$ cat src/rtl/uart_rx.sv
// UART receiver: 2-flop synchronized input, N-times oversampled bits with
// 2-of-3 majority voting, optional even/odd parity and a half-bit-early stop.
module uart_rx #(
  parameter int DATA_WIDTH = 8,
  parameter int PAR_EN     = 1,
  parameter int PAR_TYPE   = 0,
  parameter int N          = 4
) (
  input  logic                  clk,
  input  logic                  rst,
  input  logic                  RX_IN,
  output logic [DATA_WIDTH-1:0] P_DATA_OUT,
  output logic                  DATA_VALID,
  output logic                  parity_error,
  output logic                  stop_error,
  output logic                  busy_flag
);

  localparam int CW = $clog2(N);
  localparam int BW = (DATA_WIDTH > 1) ? $clog2(DATA_WIDTH) : 1;

  localparam logic [CW-1:0] CNT_LAST = CW'(N - 1);
  localparam logic [CW-1:0] SAMP_0   = CW'(N / 2 - 1);
  localparam logic [CW-1:0] SAMP_1   = CW'(N / 2);
  localparam logic [CW-1:0] SAMP_2   = CW'(N / 2 + 1);
  localparam logic [BW-1:0] BIT_LAST = BW'(DATA_WIDTH - 1);

  localparam logic [2:0] IDLE   = 3'd0;
  localparam logic [2:0] START  = 3'd1;
  localparam logic [2:0] DATA   = 3'd2;
  localparam logic [2:0] PARITY = 3'd3;
  localparam logic [2:0] STOP   = 3'd4;

  function automatic logic majority3(input logic a, input logic b, input logic c);
    return (a & b) | (a & c) | (b & c);
  endfunction

  function automatic logic calc_parity(input logic [DATA_WIDTH-1:0] d, input logic odd);
    return (^d) ^ odd;
  endfunction

  logic                  sync1_r;
  logic                  rx_s;
  logic [2:0]            state_r;
  logic [2:0]            state_nxt_s;
  logic [CW-1:0]         edge_cnt_r;
  logic [BW-1:0]         bit_idx_r;
  logic                  samp0_r;
  logic                  samp1_r;
  logic                  bit_r;
  logic                  par_err_r;
  logic [DATA_WIDTH-1:0] shift_r;
  logic [DATA_WIDTH-1:0] shift_nxt_s;
  logic                  maj_s;
  logic                  bit_val_s;
  logic                  cnt_end_s;

  // Two-flop synchronizer for the asynchronous serial line
  always_ff @(posedge clk or negedge rst) begin
    if (!rst) begin
      sync1_r <= 1'b1;
      rx_s    <= 1'b1;
    end else begin
      sync1_r <= RX_IN;
      rx_s    <= sync1_r;
    end
  end

  // Bit voting, shift-in value and next-state decode
  always_comb begin
    maj_s       = majority3(samp0_r, samp1_r, rx_s);
    // When the third sample and the bit end coincide (N=4) use the live vote
    bit_val_s   = (edge_cnt_r == SAMP_2) ? maj_s : bit_r;
    cnt_end_s   = (edge_cnt_r == CNT_LAST);
    shift_nxt_s = shift_r >> 1;
    shift_nxt_s[DATA_WIDTH-1] = bit_val_s;
    state_nxt_s = state_r;
    case (state_r)
      IDLE: begin
        if (rx_s == 1'b0) state_nxt_s = START;
        else              state_nxt_s = IDLE;
      end
      START: begin
        if (cnt_end_s) state_nxt_s = bit_val_s ? IDLE : DATA;
        else           state_nxt_s = START;
      end
      DATA: begin
        if (cnt_end_s && (bit_idx_r == BIT_LAST)) state_nxt_s = (PAR_EN != 0) ? PARITY : STOP;
        else                                      state_nxt_s = DATA;
      end
      PARITY: begin
        if (cnt_end_s) state_nxt_s = STOP;
        else           state_nxt_s = PARITY;
      end
      STOP: begin
        if (edge_cnt_r == SAMP_2) state_nxt_s = IDLE;
        else                      state_nxt_s = STOP;
      end
      default: state_nxt_s = IDLE;
    endcase
  end

  // FSM state, in-bit edge counter and mid-bit samples
  always_ff @(posedge clk or negedge rst) begin
    if (!rst) begin
      state_r    <= IDLE;
      busy_flag  <= 1'b0;
      edge_cnt_r <= '0;
      samp0_r    <= 1'b1;
      samp1_r    <= 1'b1;
      bit_r      <= 1'b1;
    end else begin
      state_r   <= state_nxt_s;
      busy_flag <= (state_nxt_s != IDLE);
      // The detecting edge counts as edge 0, so the next edge is edge 1
      if (state_r == IDLE)           edge_cnt_r <= rx_s ? CW'(0) : CW'(1);
      else if (state_nxt_s == IDLE)  edge_cnt_r <= CW'(0);
      else if (cnt_end_s)            edge_cnt_r <= CW'(0);
      else                           edge_cnt_r <= edge_cnt_r + CW'(1);
      if (state_r != IDLE && edge_cnt_r == SAMP_0) samp0_r <= rx_s;
      if (state_r != IDLE && edge_cnt_r == SAMP_1) samp1_r <= rx_s;
      if (state_r != IDLE && edge_cnt_r == SAMP_2) bit_r   <= maj_s;
    end
  end

  // Data shift register, bit index and parity check
  always_ff @(posedge clk or negedge rst) begin
    if (!rst) begin
      shift_r   <= '0;
      bit_idx_r <= '0;
      par_err_r <= 1'b0;
    end else begin
      case (state_r)
        START: begin
          bit_idx_r <= '0;
          par_err_r <= 1'b0;
        end
        DATA: begin
          if (cnt_end_s) begin
            shift_r   <= shift_nxt_s;
            bit_idx_r <= (bit_idx_r == BIT_LAST) ? BW'(0) : bit_idx_r + BW'(1);
          end
        end
        PARITY: begin
          if (cnt_end_s) par_err_r <= (bit_val_s != calc_parity(shift_r, PAR_TYPE != 0));
        end
        default: begin
          bit_idx_r <= bit_idx_r;
        end
      endcase
    end
  end

  // Registered result pulses, decided half a bit into the stop bit
  always_ff @(posedge clk or negedge rst) begin
    if (!rst) begin
      P_DATA_OUT   <= '0;
      DATA_VALID   <= 1'b0;
      parity_error <= 1'b0;
      stop_error   <= 1'b0;
    end else begin
      DATA_VALID   <= 1'b0;
      parity_error <= 1'b0;
      stop_error   <= 1'b0;
      if (state_r == STOP && edge_cnt_r == SAMP_2) begin
        stop_error   <= ~maj_s;
        parity_error <= par_err_r;
        DATA_VALID   <= maj_s & ~par_err_r;
        if (maj_s && !par_err_r) P_DATA_OUT <= shift_r;
      end
    end
  end

endmodule
$ cat config.mk
export PLATFORM = asap7
export DESIGN_NAME = uart_rx
export DESIGN_NICKNAME = d
export VERILOG_FILES = /design/src/rtl/uart_rx.sv
export SDC_FILE = /design/constraint.sdc
export NUM_CORES = 1
export LEC_CHECK = 0
export BUFFER_PORTS_ARGS = -buffer_cell BUFx2_ASAP7_75t_R
export CAP_MARGIN = 20
export CORE_UTILIZATION = 40
export CORNER = WC
export CTS_CLUSTER_DIAMETER = 25
export DETAILED_ROUTE_END_ITERATION = 8
export PLACE_DENSITY = 0.58
export SETUP_SLACK_MARGIN = 30.0
export SYNTH_ARGS = -nofsm -noshare
export SYNTH_HDL_FRONTEND = slang
export SYNTH_SLANG_ARGS = --single-unit
$ cat constraint.sdc
# times in ps, capacitances in fF
create_clock -name clk -period 409 [get_ports clk]
set_clock_uncertainty 10 [all_clocks]
set_input_delay 61.35 -clock clk [delete_from_list [all_inputs] [get_ports clk]]
set_output_delay 61.35 -clock clk [all_outputs]
set_load 1 [all_outputs]
==> results of run 1 <==
==> state kept, by name, summed over array words and instances (netlist names) <==
register	cells
DATA_VALID	1
P_DATA_OUT	8
bit_idx_r	3
busy_flag	1
edge_cnt_r	2
par_err_r	1
parity_error	1
rx_s	1
samp0_r	1
samp1_r	1
shift_r	8
state_r	3
stop_error	1
sync1_r	1
==> through the flow <==
stage	setup WS, ps	utilization	power, µW	cell area, µm²
2_1_floorplan	-56.5	-	232	25.1
3_3_place_gp	4.27	0.494	259	28.4
3_5_place_dp	-1.77	0.494	261	28.4
4_1_cts	-3.62	0.517	313	29.7
5_1_grt	-15.5	0.521	326	30.0
6_report	-5.52	0.521	312	30.0
==> layer usage <==
metal	global-route usage	part of all wire	vias to the layer above
M6	0	0	0
M2	0.134	0.43	842
M7	0	0	-
M1	-	-	586
M5	0.0199	0.030	0
M4	0.0218	0.057	12
M3	0.103	0.49	58
==> layout make-up <==
cell class | count | area share
tap | 56 | 0.0545
clock buffer | 8 | 0.0282
inverter | 22 | 0.0321
sequential | 33 | 0.418
multi-input combinational | 85 | 0.312
timing repair buffer | 41 | 0.108
tie | 33 | 0.0482
==> what timing repair did <==
| action | 4_1_cts | 5_1_grt |
|---|---|---|
| setup endpoints to repair | 20 | 21 |
| setup buffers | 2 | 2 |
| gates cloned | 1 | 0 |
| hold endpoints to repair | 1 | 0 |
| resized for setup | 4 | 2 |
| hold buffers | 2 | 0 |
| pin swaps | 7 | 0 |
==> synth_stat cells, drive strengths merged <==
library cell  instances
AO22                  1
OA21                 10
BUF                   6
AOI21                10
AO222                 1
DFFASRHQN            33
NOR2                  4
NOR3                  1
AND4                  4
MAJ                   1
XOR2                  2
NAND2                 9
AO21                  7
AND2                 12
OAI21                 1
OR2                   1
OR4                   1
AOI211                2
XNOR2                 7
INV                  22
OR3                   4
TIEHI                 1
AND3                  7
==> path summary, 6_finish.rpt <==
kind | from | end | slack [ps] | cells past startpoint
worst max-delay path | edge_cnt_r[1]$_DFF_PN0_ | edge_cnt_r[1]$_DFF_PN0_ | -6 | 6
worst min-delay path | rst | shift_r[0]$_DFFE_PN0P_ | 14 | 1
worst max register to register | edge_cnt_r[1]$_DFF_PN0_ | edge_cnt_r[1]$_DFF_PN0_ | -6 | 6
worst min register to register | sync1_r$_DFF_PN1_ | rx_s$_DFF_PN1_ | 57 | 1
max in group asynchronous | rst | samp0_r$_DFFE_PN1P_ | 273 | 1
min in group clk | RX_IN | sync1_r$_DFF_PN1_ | 22 | 3
==> cell families after synthesis <==
family | synth area share
flip-flops | 0.534
AO/OA/AOI/OAI | 0.153
AND/OR/NAND/NOR | 0.178
adder cells (fa/ha/maj) | 0.00560
XOR/XNOR | 0.0616
buffers and inverters | 0.0660
other | 0.00187
==> power by group through the flow <==
stage	registers (µW)	logic (µW)	clock network (µW)
floorplan	110	122	0
global placement	102	157	0
detailed placement	102	158	0
CTS	100	160	52.9
global route	102	169	55.3
finish	100	160	51.7
==> worst max-delay path, stage by stage, from the launching register on <==
cell,delay (ps)
DFFASRHQNx1,116
OR2x6,52
OR4x1,69
NOR3x2,26
AO222x2,44
OR3x1,32
AND3x2,43
==> results.md, run 1 <==
* Longest Clk Path Bufs at 2
* CTS buffer count at 5
* Yosys reg bits at 33
* Most frequent cells in the layout: BUFx2 (43), DFFASRHQNx1 (33), TIEHIx1 (33)
* Final wirelength at 371 µm
* First-pass GRT wire length at 642 µm
* Number of fill cells at 308
* M3 WL at 180 µm
* Sw Share at 0.332
* Placed Cells at 263
* I/O pin count at 15
* Startpoint Class: flip-flop
* Worst min-delay path category: in2async
* Yosys top cell area share at 0.534
* Internal at 208 µW
* Arr. time, crit path at 456 ps
* Clock latency on the worst-skew pair at 75 ps
* Fin crit period at 415 ps
* TritonCTS clock tree: done
* Routed WL per cell at 1.33 µm
* Largest net degree at the start of global routing at 34
* Max-capacitance violation count at 0
* Multi-input logic area at 9.35 µm²
* Vias per inst at 5.39
* First-pass DRT Iterations at 2
* Initial Util at 0.407
* Ys Warns at 1
* Setup_tns at -5.52 ps
* NetSw at 104 µW
* DRC at 0
* Final setup vio count at 1
* Comb power frac at 0.514
* Fin worst setup slack at -5.52 ps
* N_diodes at 0
* Routability Congestion at 0.508
* Cell count after synthesis at 147
* Clock Tree Root: BUFx2
* Final ANT Viol Nets at 0
* Cell row count at 28
* Iter 0 DRT Violations at 11
* Critical Path RT at 450 ps
* Crit. End Element: flip-flop
* Final Hold Vio Count at 0
* Area of the die at 93.2 µm²
* Clock transition at path regs at 50 ps
* Grt total ovfl at 0
* PD cells at 10,400 nW/µm²
* Post-synthesis sequential area ratio at 0.534
* Die Ht at 9.65 µm
* Commonest non-fill, non-tap cell in the layout: BUFx2
* Clock power share at 0.166
* DRT M2 WL at 158 µm
* Hold_ws at 14.2 ps
* Unrepaired setup endpoints after global routing: true
* Fmax at 2.41 GHz
* Aggregate global-route resource usage at 0.0565
* Synth top area cells: DFFASRHQNx1 (53%), AOI21x1 (5.0%), XNOR2x2 (4.8%)
* Slew @ Worst Pin at 229 ps
* Outcome: complete, but fails checks
* H-tree levels at 2
* Core area at 57.6 µm²
* Final Max Tran Viols at 0
* Fin crit share at 1.01
* Seq pwr share at 0.320
* Fraction of layout cells with a size suffix above 1 at 0.401
* Reg area at 12.5 µm²
* Fin cells at 278
* Netlist Area Pre-Place at 23.4 µm²
* M4 wire length at 21 µm
* Leakage power at 0.300 µW
* HPWL Detailed at 271 µm
* Number of global-route vias before repair at 1,399
* Yosys cell types at 26
* Avg Inst Size Synth at 0.159 µm²
* Worst vdd ir at 2.27 mV
* Failing checks: setup timing
* Final nets at 224
* Via count at 1,498
* Setup CP Type: reg2reg
* Slew headroom at 0.285
* Area Growth Syn to Fin at 27.9%
* Die X at 9.65 µm
* Port Buffer Count at 14
* Yosys top cell by area: DFFASRHQNx1
* # clock sinks at 33
* CP Max Fanout at 3
Note: power is estimated with default switching activity, not from simulation.
==> run 2, diff against run 1 <==
--- a/config.mk
+++ b/config.mk
@@ -5,6 +5,7 @@
 export SDC_FILE = /design/constraint.sdc
 export NUM_CORES = 1
 export LEC_CHECK = 0
+export ABC_AREA = 1
 export BUFFER_PORTS_ARGS = -buffer_cell BUFx2_ASAP7_75t_R
 export CAP_MARGIN = 20
 export CORE_UTILIZATION = 40
==> run 2 against run 1 <==
Against the previous run: the run now ends clean; global-route usage fell by 0.64 points; clock-buffer cell count did not move; total power fell by 27%; die area rose by 5.5%; critical path depth did not move.
==> results.md, run 2 <==
* Worst min-delay path category: in2reg
* Unrepaired setup endpoints after global routing: true
* First-pass DRT Iterations at 2
* Clock transition at path regs at 50 ps
* CTS buffer count at 5
* Iter 0 DRT Violations at 28
* Die X at 9.91 µm
* Via count at 1,531
* Fin crit period at 366 ps
* Fraction of layout cells with a size suffix above 1 at 0.303
* Final Max Tran Viols at 0
* Avg Inst Size Synth at 0.149 µm²
* Die Ht at 9.91 µm
* Crit-path leading delay family: flip-flops
* Yosys top cell by area: DFFASRHQNx1
* Largest net degree at the start of global routing at 28
* CP Max Fanout at 12
* Routed WL per cell at 1.27 µm
* DRT M2 WL at 148 µm
* Final wirelength at 364 µm
* Leakage power at 0.308 µW
* Yosys top cell area share at 0.515
* H-tree levels at 2
* Number of fill cells at 325
* N_diodes at 0
* First-pass GRT wire length at 629 µm
* Slew @ Worst Pin at 190 ps
* Final Hold Vio Count at 0
* Slowest stage delay, CP at 123 ps
* Top-count cell post-synth: DFFASRHQNx1
* Crit. End Element: flip-flop
* PD cells at 7480 nW/µm²
* CP Cell Sequence: NOR2x2, BUFx4f, AND2x4, INVx2, OAI21x1, AND3x1
* DRC at 0
* Fmax at 2.73 GHz
* Slew headroom at 0.407
* Final ANT Viol Nets at 0
* Grt total ovfl at 0
* Final nets at 230
* Clock power share at 0.226
* Cell row count at 29
* NetSw at 90.9 µW
* Most frequent cells in the layout: DFFASRHQNx1 (34), TIEHIx1 (34), INVx1 (29)
* Routability Congestion at 0.526
* Arr. time, crit path at 405 ps
* Placed Cells at 274
* Critical path's slowest cell: DFFASRHQNx1
* Area of the die at 98.3 µm²
* Internal at 136 µW
* Worst slack at placement at 33.3 ps
* Area Growth Syn to Fin at 21.2%
* Worst vdd ir at 1.70 mV
* Initial Util at 0.406
* Number of global-route vias before repair at 1,391
* Post-synthesis sequential area ratio at 0.515
* Core area at 61.7 µm²
* M4 wire length at 29 µm
* Netlist Area Pre-Place at 25.0 µm²
* Ys Warns at 1
* Max-capacitance violation count at 0
* Core Util, Final at 0.492
* Clock Tree Root: BUFx2
* HPWL Detailed at 268 µm
* Sw Share at 0.400
* Crit path buffers/inverters at 2
* Fin crit share at 0.894
* Fin cells at 286
* # clock sinks at 34
* M3 WL at 178 µm
* Main synth FF type: DFFASRHQNx1
* Comb power frac at 0.412
* Setup CP Type: reg2reg
* Yosys reg bits at 34
* Seq pwr share at 0.362
* Aggregate global-route resource usage at 0.0501
* Startpoint Class: flip-flop
* Yosys cell types at 29
* Critical Path RT at 448 ps
* Final setup vio count at 0
* Top cells by count, synth: DFFASRHQNx1 (34), INVx1 (30), NOR2x1 (16)
* Clock latency on the worst-skew pair at 77 ps
* Synth top area cells: DFFASRHQNx1 (51%), NOR2x1 (5.6%), INVx1 (5.2%)
* Vias per inst at 5.35
* Outcome: finished clean
* Port Buffer Count at 14
* Setup_tns at 0 ps
* I/O pin count at 15
* Cell count after synthesis at 168
* Fin worst setup slack at 43.3 ps
* Longest Clk Path Bufs at 2
* Async set-reset flop share out of synthesis at 1.00
* TritonCTS clock tree: done
* Largest registers: P_DATA_OUT: 8 flops, shift_r: 8 flops
[run 2: cell families (layout without fill, tap and decap cells)]
family	Yosys count	after routing	synth area share
other	1	34	0.00175
flip-flops	34	34	0.515
XOR/XNOR	7	7	0.0448
AO/OA/AOI/OAI	37	37	0.151
buffers and inverters	39	65	0.0896
AND/OR/NAND/NOR	50	51	0.198
[run 2: cell type report]
| type | instances | area (µm²) | area share |
|---|---|---|---|
| flip-flops and latches | 34 | 12.9 | 0.425 |
| inverters | 34 | 1.57 | 0.0519 |
| well taps | 58 | 1.69 | 0.0557 |
| clock buffers | 8 | 0.816 | 0.0269 |
| tie cells | 34 | 1.49 | 0.0490 |
| repair buffers | 23 | 1.72 | 0.0567 |
| multi-input cells | 95 | 10.2 | 0.335 |
[run 2: what timing repair did]
action                                  in CTS  in global routing
hold endpoints to repair                     7                  0
setup buffers                                0                  0
pin swaps                                    1                  1
endpoints found under the setup margin       6                  7
gates resized for setup                      1                  5
hold buffers                                 3                  0
gates cloned                                 1                  0
[run 2: worst paths after layout]
kind,start,end,slack (ps),cells past startpoint
worst max-delay path,edge_cnt_r[0]$_DFF_PN0_,bit_idx_r[2]$_DFFE_PN0P_,43,6
worst max register to register,edge_cnt_r[0]$_DFF_PN0_,bit_idx_r[2]$_DFFE_PN0P_,43,6
max in group asynchronous,rst,shift_r[3]$_DFFE_PN0P_,235,3
worst min register to register,sync1_r$_DFF_PN1_,rx_s$_DFF_PN1_,60,1
min in group asynchronous,rst,P_DATA_OUT[7]$_DFFE_PN0P_,21,2
worst min-delay path,RX_IN,sync1_r$_DFF_PN1_,18,3
[run 2: power by group through the flow]
| stage | Sequential (µW) | Clock [µW] | Combinational (µW) |
|---|---|---|---|
| floorplan | 83.4 | 0 | 78.2 |
| global placement | 84.0 | 0 | 88.0 |
| detailed placement | 84.1 | 0 | 88.1 |
| CTS | 82.4 | 52.2 | 90.1 |
| global route | 83.2 | 55.3 | 99.4 |
| finish | 82.4 | 51.3 | 93.6 |
[run 2: per-stage QoR]
step	instance area [µm²]	hold slack, ps	power [µW]
2_1_floorplan	26.5	8.51	162
3_3_place_gp	29.0	58.4	172
3_5_place_dp	29.0	58.2	172
4_1_cts	30.2	15.5	225
5_1_grt	30.4	9.93	238
6_report	30.4	18.4	227
[run 2: worst reg2reg max path, delay by kind of cell (launching register included)]
family                 cells  stage delay (ps)
AO/OA/AOI/OAI              1               16
buffers and inverters      2               75
flip-flops                 1              123
AND/OR/NAND/NOR            3              114
[run 2: routing by layer]
metal	up-vias	GRT usage	part of all wire
M2	868	0.110	0.41
M4	9	0.0215	0.080
M3	56	0.0980	0.49
M6	0	0	0
M1	598	-	-
M7	-	0	0
M5	0	0.0164	0.019
